`config.mk`:
```
export PLATFORM = ihp-sg13g2
export DESIGN_NAME = pps_failover_ctrl
export DESIGN_NICKNAME = d
export VERILOG_FILES = /design/src/rtl/pps_ctrl_pkg.sv /design/src/rtl/pps_period_check.sv /design/src/rtl/pps_failover_ctrl.sv
export SDC_FILE = /design/constraint.sdc
export NUM_CORES = 1
export LEC_CHECK = 0
export BUFFER_PORTS_ARGS = -buffer_cell sg13g2_buf_1
export CAP_MARGIN = 20
export CELL_PAD_IN_SITES_DETAIL_PLACEMENT = 1
export CELL_PAD_IN_SITES_GLOBAL_PLACEMENT = 2
export CORE_AREA = 18 18 204 207
export DETAILED_ROUTE_END_ITERATION = 10
export DIE_AREA = 0 0 222 225
export PLACE_DENSITY = 0.95
export RECOVER_POWER = 100
export SETUP_SLACK_MARGIN = 0.02
export SLEW_MARGIN = 20
export SYNTH_ARGS = -nofsm -noshare
export SYNTH_HDL_FRONTEND = slang
export SYNTH_SLANG_ARGS = --single-unit
```
`constraint.sdc`:
```
create_clock -name clk_i -period 2.5 [get_ports clk_i]
set_clock_uncertainty 0.05 [all_clocks]
set_input_delay 0.5 -clock clk_i [delete_from_list [all_inputs] [get_ports clk_i]]
set_output_delay 0.5 -clock clk_i [all_outputs]
set_load 0.01 [all_outputs]
```
`src/rtl/pps_ctrl_pkg.sv`:
```
// Shared definitions for the PPS failover controller: FSM encoding, source indices,
// readback field positions and the failover candidate picker.
package pps_ctrl_pkg;

  typedef enum logic [1:0] {
    StManual = 2'd0,
    StLocked = 2'd1,
    StSearch = 2'd2
  } pps_state_e;

  localparam int unsigned NUM_SRC   = 4;
  localparam int unsigned SRC_ADU5A = 0;
  localparam int unsigned SRC_ADU5B = 1;
  localparam int unsigned SRC_G12   = 2;
  localparam int unsigned SRC_INT   = 3;

  localparam int unsigned DAT_PREF_LSB  = 0;
  localparam int unsigned DAT_AUTO_BIT  = 2;
  localparam int unsigned DAT_SEL_LSB   = 4;
  localparam int unsigned DAT_ST_LSB    = 6;
  localparam int unsigned DAT_VALID_LSB = 8;
  localparam int unsigned DAT_CNT_LSB   = 24;
  localparam int unsigned DAT_CLR_BIT   = 31;

  // Returns {found, index}: preferred source if valid, else lowest-index valid source.
  // The internal source has the highest index, so it is naturally the last resort.
  function automatic logic [2:0] pick_candidate(input logic [NUM_SRC-1:0] valid,
                                                input logic [1:0]         pref);
    logic [2:0] res;
    res = 3'b000;
    for (int i = NUM_SRC - 1; i >= 0; i--) begin
      if (valid[i]) res = {1'b1, 2'(i)};
    end
    if (valid[pref]) res = {1'b1, pref};
    return res;
  endfunction

endpackage

```
`src/rtl/pps_period_check.sv`:
```
// One PPS source: 2-FF synchronizer, rising-edge detect, period counter and validity.
// Build with PPS_GLITCH_FILTER_EN to require 4 high cycles before an edge is accepted.
module pps_period_check #(
  parameter int unsigned NOM_PERIOD = 33000000,
  parameter int unsigned TOL        = 3300,
  parameter int unsigned CNT_W      = 26
) (
  input  logic i_clk,
  input  logic i_rst,
  input  logic i_pps,
  output logic o_lvl,
  output logic o_valid
);

  localparam logic [CNT_W-1:0] CntMax = CNT_W'(NOM_PERIOD + TOL + 1);
  localparam logic [CNT_W-1:0] CntTmo = CNT_W'(NOM_PERIOD + TOL);
  localparam logic [CNT_W-1:0] CntLo  = CNT_W'(NOM_PERIOD - TOL - 1);
  localparam logic [CNT_W-1:0] CntHi  = CNT_W'(NOM_PERIOD + TOL - 1);

  logic [1:0]       r_sync;
  logic             w_lvl;
  logic             w_edge;
  logic [CNT_W-1:0] r_cnt;
  logic [1:0]       r_good;
  logic             r_armed;
  logic             w_tmo;
  logic             w_in_win;

  always_ff @(posedge i_clk) begin
    if (i_rst) r_sync <= 2'b00;
    else       r_sync <= {r_sync[0], i_pps};
  end

  assign w_lvl = r_sync[1];

`ifdef PPS_GLITCH_FILTER_EN
  logic [2:0] r_hi;

  always_ff @(posedge i_clk) begin
    if (i_rst)               r_hi <= 3'd0;
    else if (!w_lvl)         r_hi <= 3'd0;
    else if (r_hi != 3'd4)   r_hi <= r_hi + 3'd1;
  end

  // Fires once, on the fourth consecutive high cycle.
  assign w_edge = w_lvl && (r_hi == 3'd3);
`else
  logic r_prev;

  always_ff @(posedge i_clk) begin
    if (i_rst) r_prev <= 1'b0;
    else       r_prev <= w_lvl;
  end

  assign w_edge = w_lvl && !r_prev;
`endif

  // Timeout is the cycle the counter steps onto its saturation value.
  assign w_tmo    = (r_cnt == CntTmo);
  assign w_in_win = (r_cnt >= CntLo) && (r_cnt <= CntHi);

  always_ff @(posedge i_clk) begin
    if (i_rst) begin
      r_cnt   <= '0;
      r_good  <= 2'd0;
      r_armed <= 1'b0;
    end else begin
      if (w_edge)              r_cnt <= '0;
      else if (r_cnt != CntMax) r_cnt <= r_cnt + 1'b1;

      if (w_tmo) begin
        r_good  <= 2'd0;
        r_armed <= 1'b0;
      end else if (w_edge) begin
        r_armed <= 1'b1;
        if (r_armed) begin
          if (w_in_win) r_good <= (r_good == 2'd2) ? 2'd2 : r_good + 2'd1;
          else          r_good <= 2'd0;
        end
      end
    end
  end

  assign o_lvl   = w_lvl;
  assign o_valid = (r_good == 2'd2);

endmodule

```
`src/rtl/pps_failover_ctrl.sv`:
```
// PPS mux select owner: per-source period checkers plus manual/auto failover FSM.
// Optional macro PPS_GLITCH_FILTER_EN enables the 4-cycle input glitch filter.
module pps_failover_ctrl
  import pps_ctrl_pkg::*;
#(
  parameter int unsigned NOM_PERIOD = 33000000,
  parameter int unsigned TOL        = 3300,
  parameter int unsigned CNT_W      = 26
) (
  input  logic        clk_i,
  input  logic        rst_i,
  input  logic        wr_i,
  input  logic [31:0] dat_i,
  output logic [31:0] dat_o,
  input  logic [3:0]  pps_i,
  output logic [1:0]  sel_o,
  output logic [3:0]  src_valid_o,
  output logic        switch_o
);

  logic [NUM_SRC-1:0] w_valid;
  logic [NUM_SRC-1:0] w_lvl;
  logic [2:0]         w_cand;
  logic               w_found;
  logic [1:0]         w_cidx;
  logic               w_quiet;

  pps_state_e r_state;
  logic [1:0] r_pref;
  logic       r_auto;
  logic [1:0] r_sel;
  logic       r_switch;
  logic [7:0] r_swcnt;

  for (genvar g = 0; g < NUM_SRC; g++) begin : g_chk
    pps_period_check #(
      .NOM_PERIOD (NOM_PERIOD),
      .TOL        (TOL),
      .CNT_W      (CNT_W)
    ) u_chk (
      .i_clk   (clk_i),
      .i_rst   (rst_i),
      .i_pps   (pps_i[g]),
      .o_lvl   (w_lvl[g]),
      .o_valid (w_valid[g])
    );
  end

  assign w_cand  = pick_candidate(w_valid, r_pref);
  assign w_found = w_cand[2];
  assign w_cidx  = w_cand[1:0];
  // Both outgoing and incoming sources low, so the mux cannot emit a runt pulse.
  assign w_quiet = !w_lvl[r_sel] && !w_lvl[w_cidx];

  always_ff @(posedge clk_i) begin
    if (rst_i) begin
      r_state  <= StManual;
      r_pref   <= 2'd0;
      r_auto   <= 1'b0;
      r_sel    <= 2'd0;
      r_switch <= 1'b0;
      r_swcnt  <= 8'd0;
    end else begin
      r_switch <= 1'b0;
      unique case (r_state)
        StManual: begin
          r_sel <= r_pref;
          if (r_auto) r_state <= StLocked;
        end
        StLocked: begin
          if (!r_auto) begin
            r_sel   <= r_pref;
            r_state <= StManual;
          end else if (!w_valid[r_sel]) begin
            r_state <= StSearch;
          end else if (w_valid[r_pref] && (r_sel != r_pref)) begin
            r_state <= StSearch;
          end
        end
        StSearch: begin
          if (!r_auto) begin
            r_sel   <= r_pref;
            r_state <= StManual;
          end else if (w_found) begin
            if (w_cidx == r_sel) begin
              r_state <= StLocked;
            end else if (w_quiet) begin
              r_sel    <= w_cidx;
              r_switch <= 1'b1;
              r_state  <= StLocked;
              if (r_swcnt != 8'hFF) r_swcnt <= r_swcnt + 8'd1;
            end
          end
        end
        default: r_state <= StManual;
      endcase

      // FSM above used the old pref/auto, so a write lands one cycle later.
      if (wr_i) begin
        r_pref <= dat_i[DAT_PREF_LSB +: 2];
        r_auto <= dat_i[DAT_AUTO_BIT];
        if (dat_i[DAT_CLR_BIT]) r_swcnt <= 8'd0;
      end
    end
  end

  always_comb begin
    dat_o                       = '0;
    dat_o[DAT_PREF_LSB +: 2]    = r_pref;
    dat_o[DAT_AUTO_BIT]         = r_auto;
    dat_o[DAT_SEL_LSB +: 2]     = r_sel;
    dat_o[DAT_ST_LSB +: 2]      = r_state;
    dat_o[DAT_VALID_LSB +: 4]   = w_valid;
    dat_o[DAT_CNT_LSB +: 8]     = r_swcnt;
  end

  assign sel_o       = r_sel;
  assign src_valid_o = w_valid;
  assign switch_o    = r_switch;

endmodule

```
### Yosys cells after proc, flatten, opt, wreduce, memory -nomap -nowiden

Index checks and enable logic that the tools add are counted.

| storage, ports and cells | value |
|---|---|
| flip-flop bits (word level) | 144 |
| output and inout bits | 39 |
| logic and storage cells | 151 |

| cells by class | value |
|---|---|
| $add $sub $neg | 9 |
| magnitude comparators | 11 |
| equal/unequal tests | 24 |
| multiplexer cells | 45 |
| bitwise logic cells | 3 |
| reductions and logical operators | 33 |

Operators with widths:

| cell | number |
|---|---|
| $add 26x1->26 const B | 4 |
| $eq 26x25->1 const B | 4 |
| $ge 26x25->1 const B | 4 |
| $le 26x25->1 const B | 4 |
| $ne 26x25->1 const B | 4 |
| $mux 8 | 8 |
| $mux 2 | 21 |
| $reduce_or 2->1 | 8 |
| $mux 3 | 5 |
| $pmux 2 s3 | 2 |
| $eq 2x2->1 const B | 5 |
| $logic_and 1x1->1 | 10 |
| $lt 2x3->1 const B | 3 |
| $ne 3x3->1 const B | 3 |
| $add 2x1->2 const B | 4 |
| $add 8x1->8 const B | 1 |
| $bmux 1 s2 | 4 |
| $ne 4x4->1 const B | 2 |
| $ne 8x8->1 const B | 1 |
| $reduce_and 2->1 | 4 |
| $logic_not 1->1 | 6 |
| $mux 1 | 5 |
| $reduce_and 5->1 | 1 |
| $reduce_or 5->1 | 1 |
| other kinds (8) | 11 |

### Logic depth before layout (Yosys ltp)

Gate-level depths: netlist (run 1).

| depth | value |
|---|---|
| word-level depth | 17 |
| mapped depth | 12 |
| gate-level depth less buffers | 8 |

### By module

From an unflattened synthesis (run 1), not the netlist that was laid out.

| second synthesis, totals | value |
|---|---|
| cells, all modules | 978 |
| area total of the unflattened synthesis | 15181.0 sq um |

Modules (own cells, without submodules):

| module | times used | cells an instance | area an instance (sq um) | sequential area each (sq um) |
|---|---|---|---|---|
| pps_period_check (g_chk[0].u_chk ...) | 3 | 190 | 3104.4 | 1567.6 |
| pps_period_check (g_chk[3].u_chk) | 1 | 193 | 3117.1 | 1567.6 |
| pps_failover_ctrl | 1 | 215 | 2750.6 | 783.8 |

### Worst setup path before layout (run 1)

OpenSTA, ideal clock, no wires.

| timing path | value |
|---|---|
| kind | reg2reg |
| start point | register r_pref[0] |
| end point | register r_swcnt[5] |
| setup time | 0.138 ns |
| arrival time | 1.426 ns |
| required time | 2.312 ns |
| slack | 0.886 ns |
| cell stages (with the launch flop) | 11 |
| clock period less this slack | 1.614 ns |
| path through | dfrbpq_1 buf_1 mux2_1 a21o_1 buf_1 mux2_1 a22oi_1 buf_4 buf_8 or4_1 a221oi_1 |

| on the way | value |
|---|---|
| word-level cells in the longest chain between the ends | 14 |
| elaborated cells between the ends (all ways) | 15 |
| classes of those cells | eq/ne (1); mux (12); reduce/logical (2) |

Ends and longest elaborated chain:

| what | line | RTL |
|---|---|---|
| start: declaration | pps_failover_ctrl.sv:29 | `logic [1:0] r_pref;` |
| start signal: assignment | pps_failover_ctrl.sv:100 | `r_pref <= dat_i[DAT_PREF_LSB +: 2];` |
| $bmux 1 s2 | pps_ctrl_pkg.sv:34 | `if (valid[pref]) res = {1'b1, pref};` |
| $mux 1 (not written as such) | pps_ctrl_pkg.sv:34 |  |
| $mux 3 * | pps_ctrl_pkg.sv:34 |  |
| $bmux 1 s2 | pps_failover_ctrl.sv:53 | `assign w_quiet = !w_lvl[r_sel] && !w_lvl[w_cidx];` |
| $mux 1 (not written as such) | pps_failover_ctrl.sv:53 |  |
| $logic_not 1->1 | pps_failover_ctrl.sv:53 |  |
| $logic_and 1x1->1 | pps_failover_ctrl.sv:53 |  |
| $mux 8 | pps_failover_ctrl.sv:87 | `end else if (w_quiet) begin` |
| $mux 8 | pps_failover_ctrl.sv:85 | `if (w_cidx == r_sel) begin` |
| $mux 8 * | pps_failover_ctrl.sv:84 | `end else if (w_found) begin` |
| $mux 8 * | pps_failover_ctrl.sv:81 | `if (!r_auto) begin` |
| $mux 8 * | pps_failover_ctrl.sv:65 | `unique case (r_state)` |
| $mux 8 | pps_failover_ctrl.sv:102 | `if (dat_i[DAT_CLR_BIT]) r_swcnt <= 8'd0;` |
| $mux 8 * | pps_failover_ctrl.sv:99 | `if (wr_i) begin` |
| end signal: assignment | pps_failover_ctrl.sv:91 | `if (r_swcnt != 8'hFF) r_swcnt <= r_swcnt + 8'd1;` |
| end: declaration | pps_failover_ctrl.sv:33 | `logic [7:0] r_swcnt;` |

Every way passes the cells marked *; elsewhere a longest branch is shown, timed or not. The select of a mux whose other input is x is not followed.
A chain may end at the register's enable or synchronous reset.

### Worst setup path after layout (run 1)

| timing path | value |
|---|---|
| start point | register g_chk[2].u_chk.r_cnt[0] |
| end point | register g_chk[2].u_chk.r_cnt[22] |

| on the way | value |
|---|---|
| word-level cells in the longest chain between the ends | 1 |
| elaborated cells between the ends (all ways) | 2 |
| classes of those cells | add/sub (1); eq/ne (1) |

Ends and longest elaborated chain:

| what | line | RTL |
|---|---|---|
| start: declaration | pps_period_check.sv:23 | `logic [CNT_W-1:0] r_cnt;` |
| start signal: assignment | pps_period_check.sv:69 | `else if (r_cnt != CntMax) r_cnt <= r_cnt + 1'b1;` |
| $add 26x1->26 / $ne 26x25->1 (equally long branches) | pps_period_check.sv:69 |  |

Parallel ways exist; a longest one is shown, timed or not.

==> reports/metrics.yaml, run 1 <==
worst_setup_path:
  start_kind: "flip-flop"
  cp.required_ps: 2700
  cp_slowest_cell: "nor4_1"
  worstPathMaxFanout: 7
  critPathArrivalTime_ps: 2330
  r2r_slack_ps: 370
  crit_type: "flip-flop to flip-flop"
  cp-end-kind: "flip-flop"
  worstPathCellList: "and3_1, nand4_1, nor4_1, nand4_1, nor2_1, xnor2_1, nor2_1"
  critical_path.max_stage_delay_ps: 530
pwr:
  power.density_nw_per_um2: 359.4
  peakVddDrop_uv: 5451
  p_total_uw: 6055
  p_leak_uw: 1.071
finish:
  postLayoutCellArea_um2: 16850
  fin_cells: 1106
  drive_gt1_share_pct: 4.882
  area_growth_pct: 15.51
  register_area_um2: 7054
  diodes: 0
  multi_input_area_um2: 6367
  final_nets: 1131
  fill_cells: 2321
synth:
  ys_seq_elements: 144
  ys_top_cells_by_area: "dfrbpq_1, nor2_1, xnor2_1, xor2_1, nand2_1"
  synth_area_um2: 14590
  synth_seq_area_share_pct: 48.36
  synth_area_leader_cell: "dfrbpq_1"
  avgSynthCellArea_um2: 15.91
  yosysMostFrequentCell: "dfrbpq_1"
  synth.top_cell.area_share_pct: 48.36
  yosysWarnings: 1
  synthDistinctLibCells: 36
  yosys-top-cells-count: "dfrbpq_1, nor2_1, nand2_1, buf_1, xnor2_1"
  ys.flop_type: "dfrbpq_1"
  syn_inst: 917
cts:
  cts_sinks: 144
  post_cts_resized: 0
  clk_pin_slew_ps: 30
  postCtsSetupBuffers: 0
  cts.htree.levels: 5
  cts_buffers: 49
  cts_tree: "done"
  clock_latency_ps: 370
  cts_root_buf: "buf_8"
  postCtsHoldBufs: 0
  cts_buffer_depth: 3
placement:
  dp_slack_ps: 495.7
  dp_cells: 1041
  gp_congestion: 0.4682
  postPlaceCellArea_um2: 15280
  dp.final_hpwl_um: 17580
  port_buffers: 36
sta:
  layout_worst_path_cycle_share_pct: 85.34
  fin_crit_ps: 2134
  tightest_slew_ps: 559.0
  rsz0062_at_grt: "false"
  setup_slack_ps: 366.5
  setup_violations: 0
  timing.fmax_mhz: 468.7
  hold_viol: 0
  drv_fanout: 1
  drv_slew: 0
  final.setup.tns_ps: 0
  max_slew_margin_pct: 77.70
routing:
  drt_iter0_markers: 229
  drtPass1Iterations: 4
  viasPerCell: 5.394
  num_vias: 5966
  remaining_drc_errors: 0
  wl_per_cell_um: 21.32
  routed_wl_um: 23580
  detail-route-antenna-nets: 0
floorplanning:
  initial_core_util_pct: 42.39
  nWellTaps: 0
  pin_count: 78
  die_width_um: 222
  die_y_um: 225
  coreArea_um2: 34410
  row_count: 49
  die_area_um2: 49950
grt:
  grt_util_all_layers_pct: 6.450
  grt_overflow: 0
  grt_max_degree: 17
  grt_pass1_wl_um: 38770
  grt_pass1_vias: 6395
  antenna_found_initial: 0
run_status:
  status: "finished, violations left"
  violations: "fanout limit"
flow_run:
  maxCapViolCount: 0
worst_hold_path:
  min_path_type: "flip-flop to flip-flop"
metal layers:
metal   wire length (um)  GRT usage (%)  vias to the layer above
Metal1                 -              -                     3336
Metal2             14060          16.78                     2593
Metal3              9294          9.594                       37
Metal4               225         0.1032                        0
Metal5                 0              0                        -
state kept, by name (all words and copies together), names as in the netlist:
signal               flops
r_auto                   1
g_chk.u_chk.r_prev       4
g_chk.u_chk.r_armed      4
r_state                  2
r_pref                   2
switch_o                 1
g_chk.u_chk.r_sync       8
g_chk.u_chk.r_good       8
g_chk.u_chk.r_cnt      104
r_swcnt                  8
sel_o                    2
per-stage QoR:
stage	hold WS [ps]	util, %
floorplan	196.4	-
global placement	198.7	44.41
detailed placement	200.2	44.41
CTS	201.9	49.04
global route	186.5	48.97
finish	204.1	48.97
layout by cell type (no fill, tap or decap), types with 3 or more instances in the layout:
cell type / n
nand3b_1: 4
a21o_1: 10
nand3_1: 34
nor2_1: 134
nor2b_1: 23
a21oi_1: 48
inv_1: 64
nor4_1: 16
nand2_1: 73
xnor2_1: 51
a221oi_1: 14
or2_1: 16
buf_8: 33
nand2b_1: 18
buf_1: 59
a22oi_1: 3
mux2_1: 10
and2_1: 24
nand4_1: 21
or4_1: 13
nor3_1: 26
o21ai_1: 23
and4_1: 7
tiehi: 144
and3_1: 15
tielo: 13
buf_16: 16
xor2_1: 45
dfrbpq_1: 144
worst max-delay path, delay by kind of cell (launching register included):
family,cells,cell delay (ps)
flops,1,240
xor+xnor,1,110
simple gates,6,1600
worst paths after layout:
path / from / endpoint / cells past startpoint
worst min register to register: g_chk[3].u_chk.r_sync[0] / g_chk[3].u_chk.r_sync[1] / 1
worst max-delay path: g_chk[2].u_chk.r_cnt[0] / g_chk[2].u_chk.r_cnt[22] / 7
worst min-delay path: g_chk[3].u_chk.r_sync[0] / g_chk[3].u_chk.r_sync[1] / 1
worst max register to register: g_chk[2].u_chk.r_cnt[0] / g_chk[2].u_chk.r_cnt[22] / 7
cell families (layout without fill, tap and decap cells):
kind of cell	count (synthesis)	in the layout	synth area share, %
AND/OR/NAND/NOR	428	428	26.06
flip-flops	144	144	48.36
AO/OA/AOI/OAI	98	98	6.903
buffers and inverters	139	173	7.775
multiplexers	10	10	1.244
XOR/XNOR	96	96	9.554
other	2	157	0.09952
report_power, final:
part,internal [uW],switching (uW)
logic,36.8,89.5
clock network,1910,839
registers,3150,19.8
area by class of cell:
class                   instances  area share, %
tie cells                     157          6.763
flip-flops and latches        144          41.87
multi-input cells             632          37.79
clock buffers                  49          8.927
repair buffers                 59          2.541
clock inverters                16         0.5169
inverters                      49          1.594
No activity file was read; power rests on OpenSTA's default activity.
==> run 2, diff against run 1 <==
--- a/config.mk
+++ b/config.mk
@@ -12,7 +12,7 @@
 export CORE_AREA = 18 18 204 207
 export DETAILED_ROUTE_END_ITERATION = 10
 export DIE_AREA = 0 0 222 225
-export PLACE_DENSITY = 0.95
+export PLACE_DENSITY_LB_ADDON = 0.1
 export RECOVER_POWER = 100
 export SETUP_SLACK_MARGIN = 0.02
 export SLEW_MARGIN = 20
==> reports/metrics.yaml, run 2 (synthesis gave the netlist of run 1 again) <==
finish:
  drive_gt1_share_pct: 4.874  # -0.0088 points
  fin_cells: 1108  # +0.18%
  register_area_um2: 7054  # unchanged
  final_nets: 1133  # +0.18%
  multi_input_area_um2: 6349  # -0.28%
  postLayoutCellArea_um2: 16850  # unchanged
  largest_reg_flops: 104  # unchanged
  fill_cells: 2396  # +3.2%
  largest_register: "g_chk.u_chk.r_cnt"
  diodes: 0  # unchanged
  area_growth_pct: 15.51  # unchanged
  final_cell_mix: "dfrbpq_1, tiehi, nor2_1"
floorplanning:
  initial_core_util_pct: 42.39  # unchanged
  row_count: 49  # unchanged
  pin_count: 78  # unchanged
  coreArea_um2: 34410  # unchanged
  die_y_um: 225  # unchanged
  nWellTaps: 0  # unchanged
  die_width_um: 222  # unchanged
  die_area_um2: 49950  # unchanged
routing:
  remaining_drc_errors: 0  # unchanged
  drtPass1Iterations: 5  # +1
  routed_wl_um: 23050  # -2.3%
  wl_metal2_um: 12830  # -8.7%
  wl_per_cell_um: 20.80  # -2.4%
  metal4WireLength_um: 92  # -59%
  num_vias: 5888  # -1.3%
  viasPerCell: 5.314  # -1.5%
  wl_metal3_um: 10120  # +8.9%
  drt_iter0_markers: 206  # -10%
  detail-route-antenna-nets: 0  # unchanged
sta:
  drv_slew: 0  # unchanged
  hold_viol: 0  # unchanged
  setup_violations: 0  # unchanged
  drv_fanout: 1  # unchanged
  timing.fmax_mhz: 477.2  # +1.8%
  max_slew_margin_pct: 82.59  # +4.9 points
  rsz0062_at_grt: "false"
  layout_worst_path_cycle_share_pct: 83.82  # -1.5 points
  final.setup.tns_ps: 0  # unchanged
  setup_slack_ps: 404.5  # +38.03 ps
  tightest_slew_ps: 436.5  # -122.5 ps
  fin_crit_ps: 2095  # -38.03 ps
grt:
  antenna_found_initial: 0  # unchanged
  grt_max_degree: 17  # unchanged
  grt_overflow: 0  # unchanged
  grt_pass1_vias: 6451  # +0.88%
  grt_pass1_wl_um: 38370  # -1.0%
  grt_util_all_layers_pct: 6.364  # -0.087 points
pwr:
  p_total_uw: 6037  # -0.30%
  peakVddDrop_uv: 5253  # -3.6%
  p_leak_uw: 1.066  # -0.54%
  power.density_nw_per_um2: 358.3  # -0.30%
run_status:
  status: "finished, violations left"
  violations: "fanout limit"
worst_setup_path:
  cp-end-kind: "flip-flop"
  crit_type: "flip-flop to flip-flop"
  cp.required_ps: 2670  # -30 ps
  r2r-start: "g_chk[3].u_chk.r_good[1]"
  r2r_slack_ps: 400  # +40 ps
  r2r_cells: 9  # +2
  r2r_end: "r_swcnt[6]"
  start_kind: "flip-flop"
  worstPathMaxFanout: 8  # +1
  critPathArrivalTime_ps: 2270  # -60 ps
placement:
  gp_congestion: 0.4815  # +2.8%
  port_buffers: 36  # unchanged
  dp.final_hpwl_um: 17450  # -0.73%
  postPlaceCellArea_um2: 15300  # +0.13%
  dp_slack_ps: 448.0  # -47.74 ps
  dp_cells: 1043  # +0.19%
worst_hold_path:
  hp-start: "g_chk[3].u_chk.r_sync[0]"
  min_path_type: "flip-flop to flip-flop"
  holdPathEnd: "g_chk[3].u_chk.r_sync[1]"
  whs_path_depth: 1  # unchanged
cts:
  cts_root_buf: "buf_8"
  cts.htree.levels: 5  # unchanged
  cts_tree: "done"
  cts_buffer_depth: 3  # unchanged
  clk_pin_slew_ps: 30  # about the same
  post_cts_resized: 0  # unchanged
  cts_sinks: 144  # unchanged
  postCtsSetupBuffers: 0  # unchanged
  cts_buffers: 49  # unchanged
  postCtsHoldBufs: 0  # unchanged
  clock_latency_ps: 370  # about the same
flow_run:
  maxCapViolCount: 0  # unchanged
==> run 2: cell count changes in the layout (fill, tap and decap cells not counted) <==
cell,before,now
buf_2,0,2
nor3_1,26,27
nor3_2,2,1
nor4_1,16,17
nor4_2,1,0
==> run 2: power by group <==
part | switching [uW] | internal, uW
Combinational | 87.7 | 37.2
Sequential | 18.9 | 3150
Clock | 823 | 1910
==> run 2: layout make-up <==
class	count	share of cell area, %
tie	157	6.763
clock buffer	49	8.927
clock inverter	16	0.5169
inverter	49	1.594
timing repair buffer	61	2.649
multi-input combinational	632	37.68
sequential	144	41.87
==> run 2: worst max-delay path, stage by stage (launching register included) <==
cell	delay (ps)
dfrbpq_1	210
nand2b_1	120
inv_1	160
nand3_1	110
a221oi_1	310
nor2b_1	170
a22oi_1	200
buf_1	200
or4_1	260
a221oi_1	170
==> run 2: how the worst max path moves through the flow <==
| stage | startpoint | to | slack, ps | depth (start not counted) |
|---|---|---|---|---|
| global route | g_chk[1].u_chk.r_cnt[1] | g_chk[1].u_chk.r_cnt[25] | 220 | 7 |
| floorplan | r_pref[0] | r_swcnt[5] | 890 | 10 |
| global placement | r_pref[1] | r_swcnt[6] | 510 | 8 |
| detailed placement | r_pref[1] | r_swcnt[6] | 450 | 8 |
| CTS | r_pref[1] | r_swcnt[6] | 430 | 8 |
| finish | g_chk[3].u_chk.r_good[1] | r_swcnt[6] | 400 | 9 |
==> run 2: per-layer routing <==
metal   global-route usage [%]  part of all wire (%)
Metal5                       0                     0
Metal2                   15.27                    56
Metal3                   10.58                    44
Metal4                       0                  0.40
==> run 2: through the flow <==
stage                     hold WS (ps)  util [%]
after global placement           200.0     44.47
after detailed placement         200.3     44.47
final                            206.1     48.97
after floorplan                  196.4         -
after global routing             196.8     48.97
after CTS                        205.9     49.10
==> run 3, diff against run 2 <==
--- a/config.mk
+++ b/config.mk
@@ -5,13 +5,14 @@
 export SDC_FILE = /design/constraint.sdc
 export NUM_CORES = 1
 export LEC_CHECK = 0
+export ABC_AREA = 1
 export BUFFER_PORTS_ARGS = -buffer_cell sg13g2_buf_1
 export CAP_MARGIN = 20
 export CELL_PAD_IN_SITES_DETAIL_PLACEMENT = 1
 export CELL_PAD_IN_SITES_GLOBAL_PLACEMENT = 2
-export CORE_AREA = 18 18 204 207
+export CORE_AREA = 18 18 212 215
 export DETAILED_ROUTE_END_ITERATION = 10
-export DIE_AREA = 0 0 222 225
+export DIE_AREA = 0 0 230 233
 export PLACE_DENSITY_LB_ADDON = 0.1
 export RECOVER_POWER = 100
 export SETUP_SLACK_MARGIN = 0.02
==> constraint.sdc (replaced) <==
create_clock -name clk_i -period 1.95 [get_ports clk_i]
set_clock_uncertainty 0.05 [all_clocks]
set_input_delay 0.39 -clock clk_i [delete_from_list [all_inputs] [get_ports clk_i]]
set_output_delay 0.39 -clock clk_i [all_outputs]
set_load 0.01 [all_outputs]
==> reports/metrics.yaml, run 3 <==
sta:
  layout_worst_path_cycle_share_pct: 91.61  # +7.8 points
  final.setup.tns_ps: 0  # unchanged
  tightest_slew_ps: 261.4  # -175.1 ps
  setup_violations: 0  # unchanged
  drv_slew: 0  # unchanged
  fin_crit_ps: 1786  # -309.0 ps
  hold_slack_ps: 118.8  # -87.32 ps
  hold_viol: 0  # unchanged
  drv_fanout: 1  # unchanged
  max_slew_margin_pct: 89.57  # +7.0 points
  rsz0062_at_grt: "false"
  timing.fmax_mhz: 559.8  # +17%
cts:
  cts_sinks: 144  # unchanged
  cts_buffer_depth: 3  # unchanged
  postCtsHoldBufs: 0  # unchanged
  cts_root_buf: "buf_8"
  clk_pin_slew_ps: 30  # about the same
  cts.htree.levels: 5  # unchanged
  cts_buffers: 49  # unchanged
  cts_tree: "done"
  clock_latency_ps: 370  # about the same
synth:
  synth.top_cell.area_share_pct: 50.34  # +2.0 points
  avgSynthCellArea_um2: 13.98  # -12%
  yosys-top-cells-count: "inv_1, nor2_1, dfrbpq_1, nand2_1, nor3_1"
  ys_seq_elements: 144  # unchanged
  ys_top_cells_by_area: "dfrbpq_1, nor2_1, nand2_1, inv_1, nor3_1"
  syn_inst: 1002  # +9.3%
  synth_area_leader_cell: "dfrbpq_1"
  synth_area_um2: 14010  # -3.9%
  synthDistinctLibCells: 32  # -11%
  synth_seq_area_share_pct: 50.34  # +2.0 points
  yosysWarnings: 1  # unchanged
  ys.flop_type: "dfrbpq_1"
grt:
  antenna_found_initial: 0  # unchanged
  grt_pass1_wl_um: 41820  # +9.0%
  grt_pass1_vias: 7157  # +11%
  grt_overflow: 0  # unchanged
  grt_max_degree: 17  # unchanged
  grt_util_all_layers_pct: 6.433  # +0.069 points
placement:
  port_buffers: 36  # unchanged
  dp.final_hpwl_um: 19370  # +11%
  gp_congestion: 0.4647  # -3.5%
finish:
  fill_cells: 2710  # +13%
  drive_gt1_share_pct: 7.445  # +2.6 points
  final_common_cell: "inv_1"
  multi_input_area_um2: 5848  # -7.9%
  diodes: 0  # unchanged
  final_nets: 1301  # +15%
  final_cell_mix: "inv_1, nor2_1, tiehi"
  register_area_um2: 7056  # about the same
  area_growth_pct: 22.43
  largest_register: "g_chk.u_chk.r_cnt"
  largest_reg_flops: 104  # unchanged
floorplanning:
  row_count: 51  # +4.1%
  initial_core_util_pct: 37.58  # -4.8 points
  pin_count: 78  # unchanged
  coreArea_um2: 37290  # +8.4%
  nWellTaps: 0  # unchanged
  die_y_um: 233  # +3.6%
  die_width_um: 230  # +3.6%
  die_area_um2: 53590  # +7.3%
routing:
  wl_metal3_um: 10750  # +6.2%
  detail-route-antenna-nets: 0  # unchanged
  wl_per_cell_um: 19.63  # -5.6%
  viasPerCell: 5.090  # -4.2%
  routed_wl_um: 25040  # +8.7%
  wl_metal2_um: 14200  # +11%
  remaining_drc_errors: 0  # unchanged
  drt_iter0_markers: 168  # -18%
  metal4WireLength_um: 87  # -5.4%
  drtPass1Iterations: 5  # unchanged
  num_vias: 6495  # +10%
worst_setup_path:
  r2r-start: "g_chk[3].u_chk.r_cnt[1]"
  r2r_slack_ps: 160  # -240 ps
  critPathArrivalTime_ps: 1970  # -300 ps
  cp.required_ps: 2130  # -540 ps
  r2r_end: "g_chk[3].u_chk.r_cnt[24]"
  crit_type: "flip-flop to flip-flop"
  worstPathMaxFanout: 4  # -4
  cp-end-kind: "flip-flop"
  r2r_cells: 15  # +6
  start_kind: "flip-flop"
worst_hold_path:
  min_path_type: "primary input to flip-flop"
  whs_path_depth: 2  # +1
  hp-start: "pps_i[1]"
  holdPathEnd: "g_chk[1].u_chk.r_sync[0]"
run_status:
  violations: "fanout limit"
  status: "finished, violations left"
flow_run:
  maxCapViolCount: 0  # unchanged
pwr:
  p_leak_uw: 1.207  # +13%
  peakVddDrop_uv: 11900  # +130%
  power.density_nw_per_um2: 454.4  # +27%
  p_total_uw: 7795  # +29%
[run 3: layer usage]
metal	global-route usage [%]	vias up	part of all wire (%)
Metal5	0	-	0
Metal4	0	0	0.35
Metal3	10.54	23	43
Metal2	15.64	2775	57
Metal1	-	3697	-
[run 3: cell families after synthesis]
logic type	after synthesis	share of synthesized area (%)
AND/OR/NAND/NOR	552	33.56
buffers and inverters	192	8.002
flip-flops	144	50.34
AO/OA/AOI/OAI	97	6.435
XOR/XNOR	15	1.554
other	2	0.1036
[run 3: final cells by class]
cell class                      count  share of cell area (%)
Multi-Input combinational cell    664                   34.09
Timing Repair Buffer               94                   3.998
Clock buffer                       49                   8.768
Clock inverter                     16                  0.5077
Tie cell                          157                   6.642
Sequential cell                   144                   41.13
Inverter                          152                   4.865
[run 3: worst max path at each step]
| stage | start | to | depth (start not counted) |
|---|---|---|---|
| after global placement | r_pref[0] | r_swcnt[4] | 13 |
| final | g_chk[3].u_chk.r_cnt[1] | g_chk[3].u_chk.r_cnt[24] | 15 |
| after global routing | g_chk[3].u_chk.r_cnt[1] | g_chk[3].u_chk.r_cnt[21] | 16 |
| after floorplan | g_chk[2].u_chk.r_cnt[0] | g_chk[2].u_chk.r_cnt[25] | 15 |
| after detailed placement | r_pref[0] | r_swcnt[4] | 14 |
| after CTS | g_chk[0].u_chk.r_good[0] | r_swcnt[4] | 14 |
[run 3: critical path: stages (launching register included)]
cell and delay (ps):
dfrbpq_1 200, nand2_2 80, nor3_2 140, nand2_2 80
nor2_2 100, nand2_2 80, nor2_2 90, inv_2 50
nor2_2 100, nand2_2 60, inv_2 40, nand2_2 60
nor4_2 240, buf_1 130, a21oi_1 60, nor3_1 90
[run 3: report_power, final]
group	internal [uW]	switching (uW)	total [uW]
clock network	2450	1080	3530
logic	54.1	142	196
registers	4050	19.4	4070
total	6560	1240	7790
[run 3: per-stage QoR]
| step | std cells | cell area [um^2] | setup slack [ps] | util, % |
|---|---|---|---|---|
| 3_5_place_dp | 1185 | 15340 | 82.31 | 41.15 |
| 3_3_place_gp | 1185 | 15340 | 101.7 | 41.15 |
| 6_report | 1276 | 17160 | 163.5 | 46.00 |
| 2_1_floorplan | 1157 | 15140 | 382.1 | - |
| 5_1_grt | 1276 | 17160 | 6.146 | 46.00 |
| 4_1_cts | 1250 | 16940 | 78.83 | 45.41 |
[run 3: what timing repair did]
item,in CTS,in global routing
setup endpoints to repair,0,21
setup buffers,0,26
resized for setup,0,14
